The PDK used here is IHP SG13G2 with a modified .lib file: the timing, capacitance and power values were changed, while the .lef, .gds and wire RC files are unchanged. All results below are for the modified .lib, and differ from what the original PDK gives.

File: src/rtl/uart_csr_fifo_regs.sv
// Module file: uart_csr_fifo_regs (top) plus its private FIFO, uart_csr_fifo.
// Top ports: CPU CSR bus (csr_addr/csr_wr/csr_rd/csr_wdata -> csr_rdata/csr_rvalid),
//   UART config (baud_div, tx_en, rx_en, parity_en, parity_odd), TX stream
//   (tx_data/tx_valid/tx_ready), RX strobe (rx_data/rx_valid/rx_parity_err) and irq.
// Optional feature macro: UART_CSR_IRQ_EN (IRQ_MASK register and registered irq output).
// Clocking: single clk, synchronous active-high rst.

// Synchronous FIFO with flush, count-based full/empty, push accepted when full if a pop lands in the same cycle.
// Latency: pushed data is visible at pop_dat the cycle after the push; pop_dat is the live head.
// Backpressure: none exported; the caller reads full/empty. Pushes to a full FIFO without a pop are dropped.
module uart_csr_fifo #(
    parameter int W     = 8,
    parameter int DEPTH = 16,
    localparam int AW   = $clog2(DEPTH),
    localparam int CW   = AW + 1
) (
    input  logic          clk,
    input  logic          rst,
    input  logic          flush,
    input  logic          push_vld,
    input  logic [W-1:0]  push_dat,
    input  logic          pop_vld,
    output logic [W-1:0]  pop_dat,
    output logic [CW-1:0] count,
    output logic          full,
    output logic          empty
);
    logic [W-1:0]  mem_q [DEPTH];
    logic [W-1:0]  mem_d [DEPTH];
    logic [AW-1:0] wr_ptr_q, wr_ptr_d;
    logic [AW-1:0] rd_ptr_q, rd_ptr_d;
    logic [CW-1:0] count_q, count_d;
    logic          do_push;
    logic          do_pop;

    assign empty   = (count_q == '0);
    assign full    = (count_q == CW'(DEPTH));
    assign count   = count_q;
    assign pop_dat = mem_q[rd_ptr_q];

    // A pop frees the slot this cycle, so a push into a full FIFO is still taken.
    assign do_pop  = pop_vld & ~empty;
    assign do_push = push_vld & (~full | do_pop);

    always_comb begin
        mem_d    = mem_q;
        wr_ptr_d = wr_ptr_q;
        rd_ptr_d = rd_ptr_q;
        count_d  = count_q;
        if (flush) begin
            wr_ptr_d = '0;
            rd_ptr_d = '0;
            count_d  = '0;
        end else begin
            if (do_push) begin
                mem_d[wr_ptr_q] = push_dat;
                wr_ptr_d        = wr_ptr_q + 1'b1;
            end
            if (do_pop) begin
                rd_ptr_d = rd_ptr_q + 1'b1;
            end
            case ({do_push, do_pop})
                2'b10:   count_d = count_q + 1'b1;
                2'b01:   count_d = count_q - 1'b1;
                default: count_d = count_q;
            endcase
        end
    end

    // Storage carries no reset; pointers and count define validity.
    always_ff @(posedge clk) begin
        mem_q <= mem_d;
    end

    always_ff @(posedge clk) begin
        if (rst) begin
            wr_ptr_q <= '0;
            rd_ptr_q <= '0;
            count_q  <= '0;
        end else begin
            wr_ptr_q <= wr_ptr_d;
            rd_ptr_q <= rd_ptr_d;
            count_q  <= count_d;
        end
    end
endmodule

// UART CSR register block: baud/control/status/data/levels registers fronting TX and RX FIFOs.
// Latency: csr_rdata/csr_rvalid exactly one cycle after csr_rd; irq one cycle after a status change.
// Backpressure: TX drains on tx_valid&tx_ready; RX has none, so full RX drops and flags rx_overflow.
module uart_csr_fifo_regs #(
    parameter int DATA_W   = 8,
    parameter int TX_DEPTH = 16,
    parameter int RX_DEPTH = 16,
    parameter int BAUD_W   = 16,
    parameter int BAUD_RST = 434
) (
    input  logic              clk,
    input  logic              rst,
    input  logic [2:0]        csr_addr,
    input  logic              csr_wr,
    input  logic              csr_rd,
    input  logic [31:0]       csr_wdata,
    output logic [31:0]       csr_rdata,
    output logic              csr_rvalid,
    output logic [BAUD_W-1:0] baud_div,
    output logic              tx_en,
    output logic              rx_en,
    output logic              parity_en,
    output logic              parity_odd,
    output logic [DATA_W-1:0] tx_data,
    output logic              tx_valid,
    input  logic              tx_ready,
    input  logic [DATA_W-1:0] rx_data,
    input  logic              rx_valid,
    input  logic              rx_parity_err,
    output logic              irq
);
    localparam int TX_CW = $clog2(TX_DEPTH) + 1;
    localparam int RX_CW = $clog2(RX_DEPTH) + 1;

    localparam logic [2:0] A_BAUD   = 3'd0;
    localparam logic [2:0] A_CTRL   = 3'd1;
    localparam logic [2:0] A_STATUS = 3'd2;
    localparam logic [2:0] A_SEND   = 3'd3;
    localparam logic [2:0] A_READ   = 3'd4;
    localparam logic [2:0] A_MASK   = 3'd5;
    localparam logic [2:0] A_LEVELS = 3'd6;

    logic [BAUD_W-1:0] baud_q, baud_d;
    logic [3:0]        ctrl_q, ctrl_d;      // {parity_odd, parity_en, rx_en, tx_en}
    logic [2:0]        sticky_q, sticky_d;  // {parity_err, tx_overflow, rx_overflow}
    logic [31:0]       rdata_q, rdata_d;
    logic              rvalid_q, rvalid_d;

    logic              rd_en;
    logic              tx_push, tx_pop, tx_flush, tx_full, tx_empty;
    logic              rx_push, rx_pop, rx_flush, rx_full, rx_empty;
    logic [TX_CW-1:0]  tx_count;
    logic [RX_CW-1:0]  rx_count;
    logic [DATA_W-1:0] rx_head;
    logic [2:0]        sticky_set;
    logic [6:0]        status;
    logic [6:0]        irq_mask_rd;
    logic [31:0]       rd_mux;
    logic [31:0]       levels;

    // A simultaneous write and read is treated as a write only.
    assign rd_en = csr_rd & ~csr_wr;

    assign tx_push  = csr_wr & (csr_addr == A_SEND);
    assign tx_pop   = tx_valid & tx_ready;
    assign tx_flush = csr_wr & (csr_addr == A_CTRL) & csr_wdata[4];
    assign rx_push  = rx_valid & ctrl_q[1];
    assign rx_pop   = rd_en & (csr_addr == A_READ);
    assign rx_flush = csr_wr & (csr_addr == A_CTRL) & csr_wdata[5];

    uart_csr_fifo #(.W(DATA_W), .DEPTH(TX_DEPTH)) u_tx_fifo (
        .clk      (clk),
        .rst      (rst),
        .flush    (tx_flush),
        .push_vld (tx_push),
        .push_dat (csr_wdata[DATA_W-1:0]),
        .pop_vld  (tx_pop),
        .pop_dat  (tx_data),
        .count    (tx_count),
        .full     (tx_full),
        .empty    (tx_empty)
    );

    uart_csr_fifo #(.W(DATA_W), .DEPTH(RX_DEPTH)) u_rx_fifo (
        .clk      (clk),
        .rst      (rst),
        .flush    (rx_flush),
        .push_vld (rx_push),
        .push_dat (rx_data),
        .pop_vld  (rx_pop),
        .pop_dat  (rx_head),
        .count    (rx_count),
        .full     (rx_full),
        .empty    (rx_empty)
    );

    assign tx_valid   = ~tx_empty & ctrl_q[0];
    assign baud_div   = baud_q;
    assign tx_en      = ctrl_q[0];
    assign rx_en      = ctrl_q[1];
    assign parity_en  = ctrl_q[2];
    assign parity_odd = ctrl_q[3];
    assign csr_rdata  = rdata_q;
    assign csr_rvalid = rvalid_q;

    assign status = {sticky_q, rx_empty, rx_full, tx_empty, tx_full};

    // Overflow only when full with no same-cycle pop to make room.
    assign sticky_set = {rx_push & rx_parity_err,
                         tx_push & tx_full & ~tx_pop,
                         rx_push & rx_full & ~rx_pop};

    always_comb begin
        levels                = '0;
        levels[TX_CW-1:0]     = tx_count;
        levels[16 +: RX_CW]   = rx_count;
    end

    always_comb begin
        rd_mux = '0;
        case (csr_addr)
            A_BAUD:   rd_mux = 32'(baud_q);
            A_CTRL:   rd_mux = 32'(ctrl_q);
            A_STATUS: rd_mux = 32'(status);
            A_READ:   rd_mux = rx_empty ? 32'd0 : 32'(rx_head);
            A_MASK:   rd_mux = 32'(irq_mask_rd);
            A_LEVELS: rd_mux = levels;
            default:  rd_mux = '0;
        endcase
    end

    always_comb begin
        baud_d   = baud_q;
        ctrl_d   = ctrl_q;
        sticky_d = sticky_q | sticky_set;
        if (csr_wr) begin
            case (csr_addr)
                A_BAUD:   baud_d   = csr_wdata[BAUD_W-1:0];
                A_CTRL:   ctrl_d   = csr_wdata[3:0];
                // Write-one-clears; a set in the same cycle takes priority.
                A_STATUS: sticky_d = (sticky_q & ~csr_wdata[6:4]) | sticky_set;
                default:  ;
            endcase
        end
        rvalid_d = rd_en;
        rdata_d  = rd_en ? rd_mux : rdata_q;
    end

    always_ff @(posedge clk) begin
        if (rst) begin
            baud_q   <= BAUD_W'(BAUD_RST);
            ctrl_q   <= '0;
            sticky_q <= '0;
            rdata_q  <= '0;
            rvalid_q <= 1'b0;
        end else begin
            baud_q   <= baud_d;
            ctrl_q   <= ctrl_d;
            sticky_q <= sticky_d;
            rdata_q  <= rdata_d;
            rvalid_q <= rvalid_d;
        end
    end

`ifdef UART_CSR_IRQ_EN
    logic [6:0] irq_mask_q, irq_mask_d;
    logic       irq_q, irq_d;

    always_comb begin
        irq_mask_d = irq_mask_q;
        if (csr_wr && (csr_addr == A_MASK)) begin
            irq_mask_d = csr_wdata[6:0];
        end
        irq_d = |(status & irq_mask_q);
    end

    always_ff @(posedge clk) begin
        if (rst) begin
            irq_mask_q <= '0;
            irq_q      <= 1'b0;
        end else begin
            irq_mask_q <= irq_mask_d;
            irq_q      <= irq_d;
        end
    end

    assign irq_mask_rd = irq_mask_q;
    assign irq         = irq_q;
`else
    assign irq_mask_rd = '0;
    assign irq         = 1'b0;
`endif
endmodule

File: config.mk
export PLATFORM = ihp-sg13g2
export DESIGN_NAME = uart_csr_fifo_regs
export DESIGN_NICKNAME = d
export VERILOG_FILES = /design/src/rtl/uart_csr_fifo_regs.sv
export SDC_FILE = /design/constraint.sdc
export NUM_CORES = 1
export LEC_CHECK = 0
export ABC_CLOCK_PERIOD_IN_PS = 5500
export BUFFER_PORTS_ARGS = -buffer_cell sg13g2_buf_2
export CORE_MARGIN = 18
export CORE_UTILIZATION = 25
export CTS_CLUSTER_DIAMETER = 100
export DETAILED_ROUTE_END_ITERATION = 10
export LIB_FILES = /design/modified/sg13g2_stdcell_typ_1p20V_25C.lib
export PLACE_DENSITY = 0.38
export SLEW_MARGIN = 20
export SYNTH_ARGS = -nofsm -noshare
export SYNTH_HDL_FRONTEND = slang
export SYNTH_SLANG_ARGS = --single-unit
File: constraint.sdc
create_clock -name clk -period 5.5 [get_ports clk]
set_clock_uncertainty 0.15 [all_clocks]
set_input_delay 0.55 -clock clk [delete_from_list [all_inputs] [get_ports clk]]
set_output_delay 0.55 -clock clk [all_outputs]
set_load 0.05 [all_outputs]
File: ihp-sg13g2_excerpts/config.mk
# From ihp-sg13g2/config.mk (excerpt)
# The design's config.mk overrides what is set with ?=.
export DONT_USE_CELLS += \
sg13g2_lgcp_1 \
sg13g2_sighold \
sg13g2_slgcp_1 \
sg13g2_dfrbp_2
export CORE_MARGIN ?= 17.5
export PLACE_DENSITY ?= 0.65
export MIN_ROUTING_LAYER    ?= Metal2
export MAX_ROUTING_LAYER    ?= Metal5
File: ihp-sg13g2_excerpts/tech.lef
# From ihp-sg13g2/lef/sg13g2_tech.lef (excerpt)
LAYER Metal1
  TYPE ROUTING ;
  DIRECTION HORIZONTAL ;
  PITCH 0.42 ;
  WIDTH 0.16 ;
END Metal1
LAYER Metal2
  TYPE ROUTING ;
  DIRECTION VERTICAL ;
  PITCH 0.48 ;
  WIDTH 0.20 ;
END Metal2
LAYER Metal3
  TYPE ROUTING ;
  DIRECTION HORIZONTAL ;
  PITCH 0.42 ;
  WIDTH 0.20 ;
END Metal3
LAYER Metal4
  TYPE ROUTING ;
  DIRECTION VERTICAL ;
  PITCH 0.48 ;
  WIDTH 0.20 ;
END Metal4
LAYER Metal5
  TYPE ROUTING ;
  DIRECTION HORIZONTAL ;
  PITCH 0.42 ;
  WIDTH 0.20 ;
END Metal5
# From ihp-sg13g2/lef/sg13g2_stdcell.lef (excerpt)
SITE CoreSite
  CLASS CORE ;
  SIZE 0.48 BY 3.78 ;
END CoreSite
File: ihp-sg13g2_excerpts/setRC.tcl
# From ihp-sg13g2/setRC.tcl (excerpt)
# Resistance in kohm and capacitance in pF, per um of wire. Final timing uses extracted values instead.
set_layer_rc -layer Metal2 -resistance 2.53519E-03 -capacitance 1.69121E-04
set_layer_rc -layer Metal3 -resistance 1.54329E-03 -capacitance 1.82832E-04
set_layer_rc -layer Metal4 -resistance 6.31424E-04 -capacitance 1.66454E-04
set_layer_rc -layer Metal5 -resistance 6.84051E-04 -capacitance 8.57431E-05
set_wire_rc -signal -resistance 2.07259E-03 -capacitance 1.73072E-04
set_wire_rc -clock -resistance 2.48603E-03 -capacitance 1.44812E-04
File: ihp-sg13g2_excerpts/modified/cells.lib
/* Modified .lib (not the original IHP SG13G2 values) */
/* Excerpt of the modified library that the flow read. Cells: for some kinds of gate, the type with
   the most total area after synthesis (run 1). Some cells of the worst setup path after layout (run
   1) are included. Some of that path's arcs have their delay table, with only the index points near
   the path's slews and loads. Where several tables fit an arc's edges, the slowest sets its delay;
   tables that set no delay on this path are left out. The other tables are samples, cut to their
   first index points. Everything else is left out. */
/* /design/modified/sg13g2_stdcell_typ_1p20V_25C.lib (modified) */
library (sg13g2_stdcell_typ_1p20V_25C) {
  delay_model : table_lookup;
  capacitive_load_unit (1,pf);
  leakage_power_unit : "1pW";
  time_unit : "1ns";
  voltage_unit : "1V";
  input_threshold_pct_fall : 50;
  input_threshold_pct_rise : 50;
  nom_voltage : 1.2;
  output_threshold_pct_fall : 50;
  output_threshold_pct_rise : 50;
  slew_lower_threshold_pct_fall : 20;
  slew_lower_threshold_pct_rise : 20;
  slew_upper_threshold_pct_fall : 80;
  slew_upper_threshold_pct_rise : 80;
  power_lut_template (POWER_7x7ds1) {
    variable_1 : input_transition_time;
    variable_2 : total_output_net_capacitance;
  }
  lu_table_template (TIMING_DELAY_7x7ds1) {
    variable_1 : input_net_transition;
    variable_2 : total_output_net_capacitance;
  }
  power_lut_template (passive_POWER_7x1ds1) {
    variable_1 : input_transition_time;
  }
  cell (sg13g2_a21oi_1) {
    area : 9.072;
    cell_leakage_power : 171.716;
    pin (Y) {
      direction : "output";
      function : "!((A1*A2)+B1)";
      max_capacitance : 0.3;
      timing () {
        related_pin : "A1";
        timing_sense : negative_unate;
        timing_type : combinational;
        cell_rise (TIMING_DELAY_7x7ds1) {
          index_1 ("0.0186, 0.0966, 0.174");
          index_2 ("0.001, 0.0234");
          values ( \
            "0.0497248, 0.189425", \
            "0.0770067, 0.223832", \
            "0.0919408, 0.252759" \
          );
        }
      }
    }
    pin (A1) {
      direction : "input";
      capacitance : 0.00244128;
    }
    pin (A2) {
      direction : "input";
      capacitance : 0.00247009;
    }
    pin (B1) {
      direction : "input";
      capacitance : 0.00233141;
    }
  }
  cell (sg13g2_and2_1) {
    area : 9.072;
    cell_leakage_power : 294.485;
    pin (X) {
      direction : "output";
      function : "(A*B)";
      max_capacitance : 0.3;
      timing () {
        related_pin : "A";
        timing_sense : positive_unate;
        timing_type : combinational;
        cell_rise (TIMING_DELAY_7x7ds1) {
          index_1 ("0.0186, 0.0966");
          index_2 ("0.001, 0.0234, 0.039");
          values ( \
            "0.079557, 0.162098, 0.214542", \
            "0.118185, 0.201894, 0.254246" \
          );
        }
      }
    }
    pin (A) {
      direction : "input";
      capacitance : 0.00241543;
    }
    pin (B) {
      direction : "input";
      capacitance : 0.00240931;
    }
  }
  cell (sg13g2_buf_1) {
    area : 7.2576;
    cell_leakage_power : 222.84;
    pin (X) {
      direction : "output";
      function : "A";
      max_capacitance : 0.3;
      timing () {
        related_pin : "A";
        timing_sense : positive_unate;
        timing_type : combinational;
        cell_rise (TIMING_DELAY_7x7ds1) {
          index_1 ("0.174, 0.3294, 0.6408, 1.263");
          index_2 ("0.0234, 0.039, 0.0648, 0.108");
          values ( \
            "0.256168, 0.321515, 0.429419, 0.609678", \
            "0.304056, 0.369279, 0.476695, 0.656744", \
            "0.373512, 0.438176, 0.545455, 0.724835", \
            "0.472758, 0.537304, 0.643728, 0.82335" \
          );
        }
      }
      internal_power () {
        related_pin : "A";
        rise_power (POWER_7x7ds1) {
          index_1 ("0.0186, 0.0966, 0.174");
          index_2 ("0.001, 0.0234, 0.039");
          values ( \
            "0.00611443, 0.00655313, 0.00654186", \
            "0.00582406, 0.00618365, 0.00626582", \
            "0.00586471, 0.0061285, 0.00613772" \
          );
        }
      }
    }
    pin (A) {
      direction : "input";
      capacitance : 0.00185598;
    }
  }
  cell (sg13g2_buf_2) {
    area : 9.072;
    pin (X) {
      direction : "output";
      function : "A";
      max_capacitance : 0.6;
      timing () {
        related_pin : "A";
        timing_sense : positive_unate;
        timing_type : combinational;
        cell_fall (TIMING_DELAY_7x7ds1) {
          index_1 ("0.0966, 0.174");
          index_2 ("0.0468, 0.078");
          values ( \
            "0.240224, 0.293058", \
            "0.27886, 0.331925" \
          );
        }
      }
    }
    pin (A) {
      direction : "input";
      capacitance : 0.00214779;
    }
  }
  cell (sg13g2_dfrbpq_1) {
    area : 48.9888;
    cell_leakage_power : 1123.14;
    pin (Q) {
      direction : "output";
      function : "IQ";
      max_capacitance : 0.3;
      timing () {
        related_pin : "CLK";
        timing_sense : non_unate;
        timing_type : rising_edge;
        cell_rise (TIMING_DELAY_7x7ds1) {
          index_1 ("0.0186, 0.0966");
          index_2 ("0.0648, 0.108");
          values ( \
            "0.380518, 0.515601", \
            "0.42335, 0.558522" \
          );
        }
      }
    }
    pin (CLK) {
      direction : "input";
      capacitance : 0.00293586;
      internal_power () {
        rise_power (passive_POWER_7x1ds1) {
          index_1 ("0.0186, 0.0966");
          values ( \
            "0.0104945, 0.0101275" \
          );
        }
      }
    }
    pin (D) {
      direction : "input";
      capacitance : 0.0015048;
    }
    pin (RESET_B) {
      direction : "input";
      capacitance : 0.00539186;
    }
    ff (IQ,IQN) {
      clear : "RESET_B'";
      clocked_on : "CLK";
      next_state : "D";
    }
  }
  cell (sg13g2_inv_1) {
    area : 5.4432;
    cell_leakage_power : 109.626;
    pin (Y) {
      direction : "output";
      function : "!(A)";
      max_capacitance : 0.3;
      timing () {
        related_pin : "A";
        timing_sense : negative_unate;
        timing_type : combinational;
        cell_rise (TIMING_DELAY_7x7ds1) {
          index_1 ("0.0186, 0.0966, 0.174");
          index_2 ("0.001, 0.0234");
          values ( \
            "0.0294075, 0.121403", \
            "0.0569618, 0.182152", \
            "0.0707268, 0.230273" \
          );
        }
      }
    }
    pin (A) {
      direction : "input";
      capacitance : 0.00295347;
    }
  }
  cell (sg13g2_mux2_1) {
    area : 18.144;
    cell_leakage_power : 344.875;
    pin (X) {
      direction : "output";
      function : "(!S*A0)+(S*A1)";
      max_capacitance : 0.3;
      timing () {
        related_pin : "A0";
        timing_sense : positive_unate;
        timing_type : combinational;
        cell_fall (TIMING_DELAY_7x7ds1) {
          index_1 ("0.0186, 0.0966, 0.174");
          index_2 ("0.001, 0.0234");
          values ( \
            "0.127313, 0.224817", \
            "0.168706, 0.267638", \
            "0.200065, 0.301968" \
          );
        }
      }
      internal_power () {
        related_pin : "S";
        rise_power (POWER_7x7ds1) {
          index_1 ("0.0186, 0.0966, 0.174");
          index_2 ("0.001, 0.0234, 0.039");
          values ( \
            "0.0117998, 0.0122946, 0.0123303", \
            "0.0116811, 0.0121507, 0.0122267", \
            "0.0116405, 0.0120181, 0.0120982" \
          );
        }
      }
    }
    pin (A0) {
      direction : "input";
      capacitance : 0.00264152;
    }
    pin (A1) {
      direction : "input";
      capacitance : 0.00274038;
    }
    pin (S) {
      direction : "input";
      capacitance : 0.00479779;
    }
  }
  cell (sg13g2_mux4_1) {
    area : 38.1024;
    pin (X) {
      direction : "output";
      function : "(A0*(!S0*!S1))+(A1*(S0*!S1))+(A2*(!S0*S1))+(A3*(S0*S1))";
      max_capacitance : 0.3;
      timing () {
        related_pin : "S0";
        timing_sense : negative_unate;
        timing_type : combinational;
        when : "(A2 * !A3 * S1)";
        cell_fall (TIMING_DELAY_7x7ds1) {
          index_1 ("0.3294, 0.6408, 1.263");
          index_2 ("0.001, 0.0234");
          values ( \
            "0.388871, 0.494357", \
            "0.461603, 0.567441", \
            "0.567214, 0.673755" \
          );
        }
      }
    }
    pin (A0) {
      direction : "input";
      capacitance : 0.00264328;
    }
    pin (A1) {
      direction : "input";
      capacitance : 0.00262175;
    }
    pin (A2) {
      direction : "input";
      capacitance : 0.002642;
    }
    pin (A3) {
      direction : "input";
      capacitance : 0.00270067;
    }
    pin (S0) {
      direction : "input";
      capacitance : 0.00783634;
    }
    pin (S1) {
      direction : "input";
      capacitance : 0.00476715;
    }
  }
  cell (sg13g2_nand2_1) {
    area : 7.2576;
    cell_leakage_power : 103.994;
    pin (Y) {
      direction : "output";
      function : "!(A*B)";
      max_capacitance : 0.3;
      timing () {
        related_pin : "B";
        timing_sense : negative_unate;
        timing_type : combinational;
        cell_rise (TIMING_DELAY_7x7ds1) {
          index_1 ("0.0966, 0.174");
          index_2 ("0.001, 0.0234");
          values ( \
            "0.0558932, 0.142816", \
            "0.0705536, 0.179867" \
          );
        }
      }
    }
    pin (A) {
      direction : "input";
      capacitance : 0.0032611;
    }
    pin (B) {
      direction : "input";
      capacitance : 0.00336528;
    }
  }
  cell (sg13g2_nor2_1) {
    area : 7.2576;
    cell_leakage_power : 133.507;
    pin (Y) {
      direction : "output";
      function : "!(A+B)";
      max_capacitance : 0.3;
      timing () {
        related_pin : "A";
        timing_sense : negative_unate;
        timing_type : combinational;
        cell_rise (TIMING_DELAY_7x7ds1) {
          index_1 ("0.0186, 0.0966, 0.174");
          index_2 ("0.001, 0.0234");
          values ( \
            "0.0654387, 0.269751", \
            "0.102353, 0.318302", \
            "0.12241, 0.360666" \
          );
        }
      }
    }
    pin (A) {
      direction : "input";
      capacitance : 0.00288865;
    }
    pin (B) {
      direction : "input";
      capacitance : 0.00277311;
    }
  }
  cell (sg13g2_o21ai_1) {
    area : 9.072;
    cell_leakage_power : 235.55;
    pin (Y) {
      direction : "output";
      function : "!((A1+A2)*B1)";
      max_capacitance : 0.3;
      timing () {
        related_pin : "B1";
        timing_sense : negative_unate;
        timing_type : combinational;
        when : "(!A1 * A2)";
        cell_fall (TIMING_DELAY_7x7ds1) {
          index_1 ("0.0186, 0.0966, 0.174");
          index_2 ("0.001, 0.0234, 0.039");
          values ( \
            "0.0335858, 0.137963, 0.208654", \
            "0.0564506, 0.181396, 0.25315", \
            "0.0685922, 0.218524, 0.295145" \
          );
        }
      }
    }
    pin (A1) {
      direction : "input";
      capacitance : 0.00340527;
    }
    pin (A2) {
      direction : "input";
      capacitance : 0.00337401;
    }
    pin (B1) {
      direction : "input";
      capacitance : 0.00324173;
    }
  }
  cell (sg13g2_or2_1) {
    area : 9.072;
    cell_leakage_power : 136.725;
    pin (X) {
      direction : "output";
      function : "(A+B)";
      max_capacitance : 0.3;
      timing () {
        related_pin : "A";
        timing_sense : positive_unate;
        timing_type : combinational;
        cell_rise (TIMING_DELAY_7x7ds1) {
          index_1 ("0.0186, 0.0966, 0.174");
          index_2 ("0.001, 0.0234");
          values ( \
            "0.111606, 0.242235", \
            "0.18519, 0.316855", \
            "0.232644, 0.366031" \
          );
        }
      }
    }
    pin (A) {
      direction : "input";
      capacitance : 0.0021725;
    }
    pin (B) {
      direction : "input";
      capacitance : 0.00202147;
    }
  }
  cell (sg13g2_tiehi) {
    area : 7.2576;
    cell_leakage_power : 86.5185;
    pin (L_HI) {
      direction : "output";
      function : "1";
    }
  }
  cell (sg13g2_xnor2_1) {
    area : 14.5152;
    cell_leakage_power : 399.272;
    pin (Y) {
      direction : "output";
      function : "!(A^B)";
      max_capacitance : 0.3;
      timing () {
        related_pin : "A";
        timing_sense : non_unate;
        timing_type : combinational;
        cell_rise (TIMING_DELAY_7x7ds1) {
          index_1 ("0.0186, 0.0966");
          index_2 ("0.001, 0.0234");
          values ( \
            "0.0663632, 0.227426", \
            "0.0999641, 0.266671" \
          );
        }
      }
    }
    pin (A) {
      direction : "input";
      capacitance : 0.00494718;
    }
    pin (B) {
      direction : "input";
      capacitance : 0.00447771;
    }
  }
}
The following results are with the modified .lib, not the original.
## Word level (Yosys, flattened, before mapping)

Index checks and enable logic that the tools add are counted.

| storage, ports and cells | value |
|---|---|
| flip-flop bits (word level) | 338 |
| latch bits | 0 |
| memory bits (writable) | 0 |
| memory bits (read-only) | 0 |
| word-level logic and storage cells | 136 |
| memories | 0 |

| operators by class | value |
|---|---|
| add/sub/neg operators | 8 |
| multiply operators | 0 |
| div/mod/pow operators | 0 |
| $lt $le $gt $ge | 6 |
| eq/ne operators | 11 |
| shifts and indexed selects | 0 |
| multiplexer cells | 18 |
| bitwise gates (word level) | 37 |
| reduce and logical (&&, ||, !) cells | 13 |

Operators by type and width:

| operator | number |
|---|---|
| $bwmux 128 | 2 |
| $pmux 21 s5 | 1 |
| $bmux 8 s4 | 2 |
| $demux 8 s4 | 2 |
| $mux 8 | 7 |
| $ge 5x5->1 const B | 4 |
| $not 4->5 | 4 |
| $pmux 5 s2 | 2 |
| $and 1x1->1 | 18 |
| $add 4x1->4 const B | 4 |
| $add 5x1->5 const B | 2 |
| $eq 5x5->1 const B | 2 |
| $logic_not 5->1 | 2 |
| $lt 5x1->1 const B | 2 |
| $sub 5x1->5 const B | 2 |
| $not 1->1 | 9 |
| $reduce_and 2->1 | 4 |
| $eq 3x2->1 const B | 2 |
| $eq 3x3->1 const B | 2 |
| $mux 3 | 2 |
| $or 3x3->3 | 2 |
| $eq 2x1->1 const B | 2 |
| $eq 2x2->1 const B | 2 |
| $reduce_bool 2->1 | 2 |
| 7 further kinds | 10 |

## Longest topological paths before layout

Gate-level depths: netlist (run 1).

| depth | value |
|---|---|
| depth in word-level cells | 9 |
| mapped depth | 11 |
| depth with buffers taken out | 6 |

## Modules after synthesis

Synthesis (run 1) repeated with hierarchy kept, for this count alone.

| unflattened totals | value |
|---|---|
| cells, all modules | 1219 |
| area, all modules | 28828.1 µm² |

Modules (own cells, without submodules):

| module | instances | cells an instance | area each (µm²) | seq. area each (µm²) |
|---|---|---|---|---|
| uart_csr_fifo at u_tx_fifo | 1 | 510 | 12531.8 | 6907.4 |
| uart_csr_fifo at u_rx_fifo | 1 | 472 | 12219.9 | 6907.4 |
| uart_csr_fifo_regs | 1 | 237 | 4076.4 | 2204.5 |

## Worst setup path before layout (run 1)

Ideal clock, no wire load.

| timing path | value |
|---|---|
| path type | register -> output |
| start point | reg u_tx_fifo.rd_ptr_q[0] |
| end point | out tx_data[7] |
| arrival time | 1.689 ns |
| data required time | 4.800 ns |
| slack | 3.111 ns |
| stages on the path, launching flop included | 6 |
| path through | dfrbpq_1 > buf_2 > buf_1 > mux4_1 > a21oi_1 > o21ai_1 |

| on the way | value |
|---|---|
| cells in the longest elaborated chain, start to end | 4 |

Ends and longest elaborated chain:

| item | line | RTL |
|---|---|---|
| from (decl) | 31 | `logic [AW-1:0] rd_ptr_q, rd_ptr_d;` |
| from (signal assigned) | 82 | `rd_ptr_q <= rd_ptr_d;` |
| $not 4->5 (implied by the code) | 39 | `assign pop_dat = mem_q[rd_ptr_q];` |
| $bmux 8 s4 | 39 |  |
| $mux 8 (implied by the code) (2 in series) | 39 |  |
| to (decl) | 111 | `output logic [DATA_W-1:0] tx_data,` |

Every way passes these cells. The select of a mux whose other input is x is not followed.

## Worst setup path after layout (run 1)

Ends and elaborated chain as after synthesis.

## Cells and area after synthesis (run 1), for the excerpt's cell types

Instances and area:

| cell type | number | area of all instances (µm²) |
|---|---|---|
| dfrbpq_1 | 327 | 16019.3 |
| mux2_1 | 274 | 4971.5 |
| mux4_1 | 70 | 2667.2 |
| buf_1 | 94 | 682.2 |
| nand2_1 | 77 | 558.8 |
| a21oi_1 | 46 | 417.3 |
| nor2_1 | 45 | 326.6 |
| buf_2 | 33 | 299.4 |
| and2_1 | 19 | 172.4 |
| o21ai_1 | 14 | 127.0 |
| or2_1 | 10 | 90.7 |
| inv_1 | 16 | 87.1 |
| xnor2_1 | 6 | 87.1 |
| tiehi | 1 | 7.3 |
| other types (27) | 200 | 2566.7 |
| all cells | 1232 | 29080.6 |

## Worst setup path after layout (run 1), arc by arc

Extracted parasitics: loads include the wires, and delays are computed at the effective capacitance, not at the whole load.

| start of the path | value |
|---|---|
| path type | register -> output |
| clock arrival at the launching flip-flop | 0.4345 ns |

Arcs:

| cell type | timing arc | edge in and out | wire delay to the input (ns) | input slew (ns) | fanout | output load (pF) | arc delay (ns) | output arrival (ns) |
|---|---|---|---|---|---|---|---|---|
| dfrbpq_1 | CLK to Q | rise to rise | 0.0000 | 0.0388 | 7 | 0.0815 | 0.4410 | 0.8755 |
| buf_1 | A to X | rise to rise | 0.0039 | 0.3760 | 5 | 0.0563 | 0.4508 | 1.3302 |
| buf_1 | A to X | rise to rise | 0.0010 | 0.3514 | 6 | 0.0795 | 0.5416 | 1.8728 |
| mux4_1 | S0 to X | rise to fall | 0.0022 | 0.4905 | 1 | 0.0076 | 0.4574 | 2.3324 |
| mux2_1 | A0 to X | fall to fall | 0.0001 | 0.0788 | 1 | 0.0188 | 0.2371 | 2.5697 |
| nand2_1 | B to Y | fall to rise | 0.0006 | 0.1082 | 1 | 0.0044 | 0.0718 | 2.6420 |
| o21ai_1 | B1 to Y | rise to fall | 0.0000 | 0.0612 | 1 | 0.0088 | 0.0860 | 2.7281 |
| buf_2 | A to X | fall to fall | 0.0002 | 0.1044 | 1 | 0.0537 | 0.2553 | 2.9835 |

| at the end point | value |
|---|---|
| arrival time | 2.9843 ns |
| data required time | 4.8000 ns |
| slack | 1.8157 ns |

The following results are with the modified .lib, not the original.
==> metrics.md, run 1 <==
| Metric | Value |
|---|---|
| Status | complete, no violations |
| CTS hold repair buffers | 0 |
| Top post-synthesis cells by area | dfrbpq_1 (55%), mux2_1 (17%), mux4_1 (9.2%) |
| RR Startpoint | u_tx_fifo.count[1] |
| Worst Path Max Fanout | 7 |
| RR Endpoint | u_tx_fifo.mem_q[17] |
| Worst Tran Pin Value | 1.12 ns |
| Rel. slew slack | 0.554 |
| First-pass GRT wire length | 92200 µm |
| Htree depth | 3 |
| Hold worst-path end | baud_div[15] |
| Congestion Overflow GR | 0 |
| YS warnings | 1 |
| Seq cells post-synth | 327 |
| Post-Synthesis Cells | 1232 |
| DR WL/cell | 38.5 µm |
| Post-synthesis sequential area ratio | 0.551 |
| Mapped Area | 0.0291 mm² |
| Max_cap viols | 0 |
| Worst reg-to-reg setup slack | 2.29 ns |
| Buffers on Ports | 84 |
| Die Wd | 377 µm |
| Min Clock Period, post-route | 3.68 ns |
| Tap cells | 0 |
| Drt first pass iters | 4 |
| Die height | 377 µm |
| Hold path start | csr_wdata[15] |
| Synth unique cells | 41 |
| CP endpoint kind | output pin |
| Fin. Hold Viols | 0 |
| Average cell area after synthesis | 23.6 µm² |
| Max Slew Vio Count | 0 |
| Worst R2R Path Depth | 7 |
| Syn-to-layout area delta | 17.0% |
| Clock transition at the registers of the reported paths | 0.04 ns |
| Number of gates resized after CTS | 0 |
| Startpoint types | flop |
| CP Class | flop to output pin |
| Hpwl dp | 47500 µm |
| Antenna violations before repair | 0 |
| Worst skew pair latency | 0.44 ns |
| Worst VDD drop | 2.47 mV |
| Area after DPL | 0.0314 mm² |
| Critical Path AT | 2.98 ns |
| ANT cells | 0 |
| F_max | 271 MHz |
| Routed Antenna Nets | 0 |
| Worst hold-check path type | primary input to flop |
| Largest net degree at the start of global routing | 9 |
| Total vias in the final route | 9894 |
| Total Routing Usage GR | 0.0587 |
| CTS Sinks | 327 |
| Fin crit share | 0.670 |
| CTS buffer count | 51 |
| Starting Density | 0.254 |
| Setup Buffers After CTS | 0 |
| Top-area cell type share of the netlist area | 0.551 |
| RSZ-0062 raised after global routing | no |
| WP data required | 4.80 ns |
| Core box area | 0.115 mm² |
| Post-layout instance area | 0.0340 mm² |
| CTS tree | done |
| Setup TNS | 0 ns |
| Final setup fails | 0 |
| Total Routed Length | 63800 µm |
| Finished Core Util | 0.297 |
| Count leader, synth | dfrbpq_1 |
| Vias per cell | 5.97 |
| Max-fanout violation count | 0 |
| Synth Flop Type | dfrbpq_1 |
| Boundary pin count | 113 |
| Pleak | 7.94 µW |
| DIE AREA | 0.142 mm² |
| Nets | 1698 |
| Share of cells above drive strength 1 | 0.0942 |
| Fillers | 7421 |
| WHS Path Cells | 3 |
| Vias in the first global route | 11.1k |
| Site Rows | 89 |
| PwrDens | 169 mW/mm² |
| Clk buf depth | 3 |
| DRC viols | 0 |
| Leading cell types by count after synthesis | dfrbpq_1 (327), mux2_1 (274), buf_1 (94) |
| DR iter-0 viols | 309 |
| Synth area leader | dfrbpq_1 |
| Gpl congestion | 0.479 |
| Root Buffer | buf_16 |
worst max-delay path, cell delays in order (launching register included):
cell and delay (ns):
dfrbpq_1 0.44, buf_1 0.45, buf_1 0.54, mux4_1 0.46, mux2_1 0.24, nand2_1 0.07
o21ai_1 0.09, buf_2 0.26
area by class of cell:
type / instances / area (µm²) / share of cell area
clock inverters: 1 / 7.26 / 0.000213
tie cells: 339 / 2460 / 0.0723
inverters: 18 / 129 / 0.00378
multi-input cells: 727 / 11300 / 0.332
clock buffers: 60 / 2650 / 0.0778
repair buffers: 184 / 1490 / 0.0437
flip-flops and latches: 327 / 16000 / 0.471
through the flow:
stage          setup slack [ns]  total power [µW]  hold slack (ns)  cells
5_1_grt                    1.49              5900           0.0958   1656
6_report                   1.82              5760            0.173   1656
3_3_place_gp               1.69              3410            0.164   1595
3_5_place_dp               1.71              3410            0.174   1595
2_1_floorplan              3.11              3330            0.159   1569
4_1_cts                    1.65              5800            0.101   1656
placed cells by master (no fill, tap or decap), types with 4 or more instances in the layout:
| cell | n |
|---|---|
| nor2b_1 | 8 |
| or2_1 | 10 |
| nor3_1 | 12 |
| or4_1 | 6 |
| inv_1 | 16 |
| nand3b_1 | 5 |
| tielo | 12 |
| buf_2 | 84 |
| xnor2_1 | 6 |
| nand2_1 | 77 |
| and2_1 | 19 |
| nand3_1 | 38 |
| buf_16 | 57 |
| a221oi_1 | 17 |
| o21ai_1 | 14 |
| nor4_1 | 6 |
| xor2_1 | 4 |
| a21o_1 | 6 |
| a22oi_1 | 17 |
| tiehi | 327 |
| dfrbpq_1 | 327 |
| nand4_1 | 15 |
| and3_1 | 8 |
| mux4_1 | 70 |
| nor2_1 | 45 |
| a21oi_1 | 46 |
| nand2b_1 | 11 |
| mux2_1 | 274 |
| buf_1 | 100 |
state kept, by name, summed over array words and instances (netlist names), 5 cells and up:
register	cells
u_tx_fifo.count	5
u_rx_fifo.count	5
csr_rdata	21
baud_div	16
u_rx_fifo.mem_q	128
u_tx_fifo.mem_q	128
worst max path at each step:
| stage | startpoint | to | cells after the start |
|---|---|---|---|
| global placement | csr_wr | u_tx_fifo.mem_q[1] | 8 |
| global route | u_tx_fifo.rd_ptr_q[0] | tx_data[7] | 7 |
| finish | u_tx_fifo.rd_ptr_q[0] | tx_data[7] | 7 |
| floorplan | u_tx_fifo.rd_ptr_q[0] | tx_data[7] | 5 |
| CTS | u_tx_fifo.rd_ptr_q[0] | tx_data[7] | 7 |
| detailed placement | csr_wr | u_tx_fifo.mem_q[1] | 8 |
where the power goes:
group          switching [µW]  internal (µW)
logic                     153            103
clock network             743           1640
registers                15.8           3090
total                     912           4840
routing by layer:
metal	vias to the layer above	wire, µm	global-route usage
Metal5	-	0	0
Metal2	4612	32500	0.132
Metal3	42	31100	0.105
Metal1	5240	-	-
Metal4	0	191	0
kinds of logic (layout without fill, tap and decap cells):
| family | Yosys count | after routing | synth area share |
|---|---|---|---|
| AOI/OAI and AO/OA | 102 | 102 | 0.0372 |
| xor gates and xnor gates | 10 | 10 | 0.00499 |
| buffers and inverters | 176 | 263 | 0.0606 |
| DFF | 327 | 327 | 0.551 |
| muxes | 344 | 344 | 0.263 |
| other | 2 | 339 | 0.000499 |
| and+or+nand+nor | 271 | 271 | 0.0832 |
Note: power is estimated with default switching activity, not from simulation.
==> run 2: changes to the inputs <==
--- a/config.mk
+++ b/config.mk
@@ -5,14 +5,14 @@
 export SDC_FILE = /design/constraint.sdc
 export NUM_CORES = 1
 export LEC_CHECK = 0
-export ABC_CLOCK_PERIOD_IN_PS = 5500
+export ABC_CLOCK_PERIOD_IN_PS = 3200
 export BUFFER_PORTS_ARGS = -buffer_cell sg13g2_buf_2
 export CORE_MARGIN = 18
 export CORE_UTILIZATION = 25
 export CTS_CLUSTER_DIAMETER = 100
 export DETAILED_ROUTE_END_ITERATION = 10
 export LIB_FILES = /design/modified/sg13g2_stdcell_typ_1p20V_25C.lib
-export PLACE_DENSITY = 0.38
+export PLACE_DENSITY = 0.39
 export SLEW_MARGIN = 20
 export SYNTH_ARGS = -nofsm -noshare
 export SYNTH_HDL_FRONTEND = slang
==> constraint.sdc (replaced) <==
create_clock -name clk -period 3.2 [get_ports clk]
set_clock_uncertainty 0.15 [all_clocks]
set_input_delay 0.32 -clock clk [delete_from_list [all_inputs] [get_ports clk]]
set_output_delay 0.32 -clock clk [all_outputs]
set_load 0.05 [all_outputs]
The following results are with the modified .lib, not the original.
==> metrics.md, run 2 (same netlist as run 1, synthesis figures left out) <==
| Metric | Value |
|---|---|
| WP data required | 3.34 ns |
| Hold path start | rx_data[6] |
| CTS buffer count | 52 |
| Reg area | 0.0160 mm² |
| Nets | 1754 |
| Final WS setup | 0.378 ns |
| Core box area | 0.115 mm² |
| Grt Metal2 use | 0.137 |
| Most frequent cells in the layout | dfrbpq_1 (327), tiehi (327), mux2_1 (274), buf_1 (116), buf_2 (105) |
| DR iter-0 viols | 389 |
| Placed Cells incl. Taps | 1632 |
| First-pass GRT wire length | 91500 µm |
| Htree depth | 3 |
| Congestion Overflow GR | 0 |
| Rel. slew slack | 0.588 |
| Clock transition at the registers of the reported paths | 0.04 ns |
| Worst R2R Path Depth | 7 |
| Vias in the first global route | 11.2k |
| RR Startpoint | u_tx_fifo.count[1] |
| Max_cap viols | 0 |
| Critical Path AT | 2.97 ns |
| Startpoint types | flop |
| Vias per cell | 5.86 |
| CP endpoint kind | flop |
| CP Class | flop to flop |
| Hold worst-path end | u_rx_fifo.mem_q[126] |
| DIE AREA | 0.142 mm² |
| Largest net degree at the start of global routing | 9 |
| Setup slack at placement | 0.331 ns |
| Total Routing Usage GR | 0.0582 |
| Global-route track usage on Metal4 | 0.000206 |
| Final setup fails | 0 |
| Site Rows | 89 |
| Drt first pass iters | 4 |
| Setup Buffers After CTS | 0 |
| Clk buf depth | 3 |
| Fin. Hold Viols | 0 |
| Fin crit share | 0.882 |
| Hpwl dp | 47900 µm |
| PwrDens | 287 mW/mm² |
| Worst Tran Pin Value | 1.03 ns |
| Gpl congestion | 0.479 |
| F_max | 354 MHz |
| Total Routed Length | 63600 µm |
| Setup TNS | 0 ns |
| Worst VDD drop | 3.44 mV |
| Max-fanout violation count | 0 |
| Boundary pin count | 113 |
| Worst-path cell chain | nor4_2 -> a21o_2 -> inv_16 -> a21o_1 -> buf_1 -> nand4_1 -> mux2_1 |
| RSZ-0062 raised after global routing | no |
| Buffers on Ports | 84 |
| DRC viols | 0 |
| Fin cells | 1712 |
| Syn-to-layout area delta | 19.2% |
| Grt Metal3 use | 0.0991 |
| Total vias in the final route | 10.0k |
| CTS Sinks | 327 |
| Starting Density | 0.254 |
| Worst Path Max Fanout | 8 |
| Most Used Layer, Global Route | Metal2 |
| Die height | 377 µm |
| Root Buffer | buf_16 |
| WHS Path Cells | 2 |
| Worst path slowest cell | nand4_1 |
| Multi-input logic area | 0.0113 mm² |
| Worst skew pair latency | 0.44 ns |
| Pleak | 7.91 µW |
| ANT cells | 0 |
| Antenna violations before repair | 0 |
| Max Slew Vio Count | 0 |
| CTS tree | done |
| DR WL/cell | 37.2 µm |
| RR Endpoint | u_tx_fifo.mem_q[0] |
| Share of cells above drive strength 1 | 0.104 |
| Fillers | 7382 |
| Status | complete, no violations |
| Worst hold-check path type | primary input to flop |
| Die Wd | 377 µm |
| Slowest stage delay, CP | 0.86 ns |
| Worst reg-to-reg setup slack | 0.38 ns |
| Routed Antenna Nets | 0 |
| Tap cells | 0 |
| Number of gates resized after CTS | 0 |
| Min Clock Period, post-route | 2.82 ns |
run 2: how the worst max path moves through the flow:
stage | startpoint | endpoint | slack, ns
floorplan | ctrl_q[0] | u_tx_fifo.mem_q[16] | 0.97
global route | u_tx_fifo.rd_ptr_q[0] | tx_data[6] | 0.08
finish | u_tx_fifo.count[1] | u_tx_fifo.mem_q[0] | 0.38
CTS | u_tx_fifo.rd_ptr_q[0] | tx_data[6] | 0.20
detailed placement | u_tx_fifo.count[1] | u_tx_fifo.mem_q[0] | 0.33
global placement | csr_wr | u_tx_fifo.mem_q[75] | 0.30
run 2: metrics by stage:
step / cell area (µm²) / utilization / hold slack (ns) / power, µW
2_1_floorplan: 31500 / - / 0.159 / 5730
3_3_place_gp: 31700 / 0.276 / 0.169 / 5850
3_5_place_dp: 31700 / 0.276 / 0.171 / 5850
4_1_cts: 34700 / 0.302 / 0.00588 / 10000
5_1_grt: 34700 / 0.302 / 0.0147 / 10200
6_report: 34700 / 0.302 / 0.0741 / 9950
run 2: repair_timing:
action	4_1_cts	5_1_grt
setup endpoints to repair	0	0
hold endpoints to repair	28	1
hold buffers	17	1
run 2: where the power goes:
part,total (µW),switching (µW),internal [µW]
Clock,4150,1300,2840
Sequential,5340,27.2,5320
Combinational,452,262,189
run 2: layout make-up:
type                            count  share of cell area
Clock buffer                       60              0.0767
Clock inverter                      2            0.000837
Inverter                           18             0.00372
Timing Repair Buffer              239              0.0602
Multi-Input combinational cell    727               0.326
Sequential cell                   327               0.462
Tie cell                          339              0.0710
run 2: critical path, delay by kind of cell, from the launching register on:
family                 cells  cell delay [ns]
muxes                      1             0.38
buffers and inverters      2             0.30
DFF                        1             0.29
AOI/OAI and AO/OA          2             0.50
and+or+nand+nor            2             1.05
run 2: per-layer routing:
metal	vias up	wire [µm]
Metal1	5355	-
Metal2	4613	33700
Metal3	60	29400
Metal4	0	447
Metal5	-	0
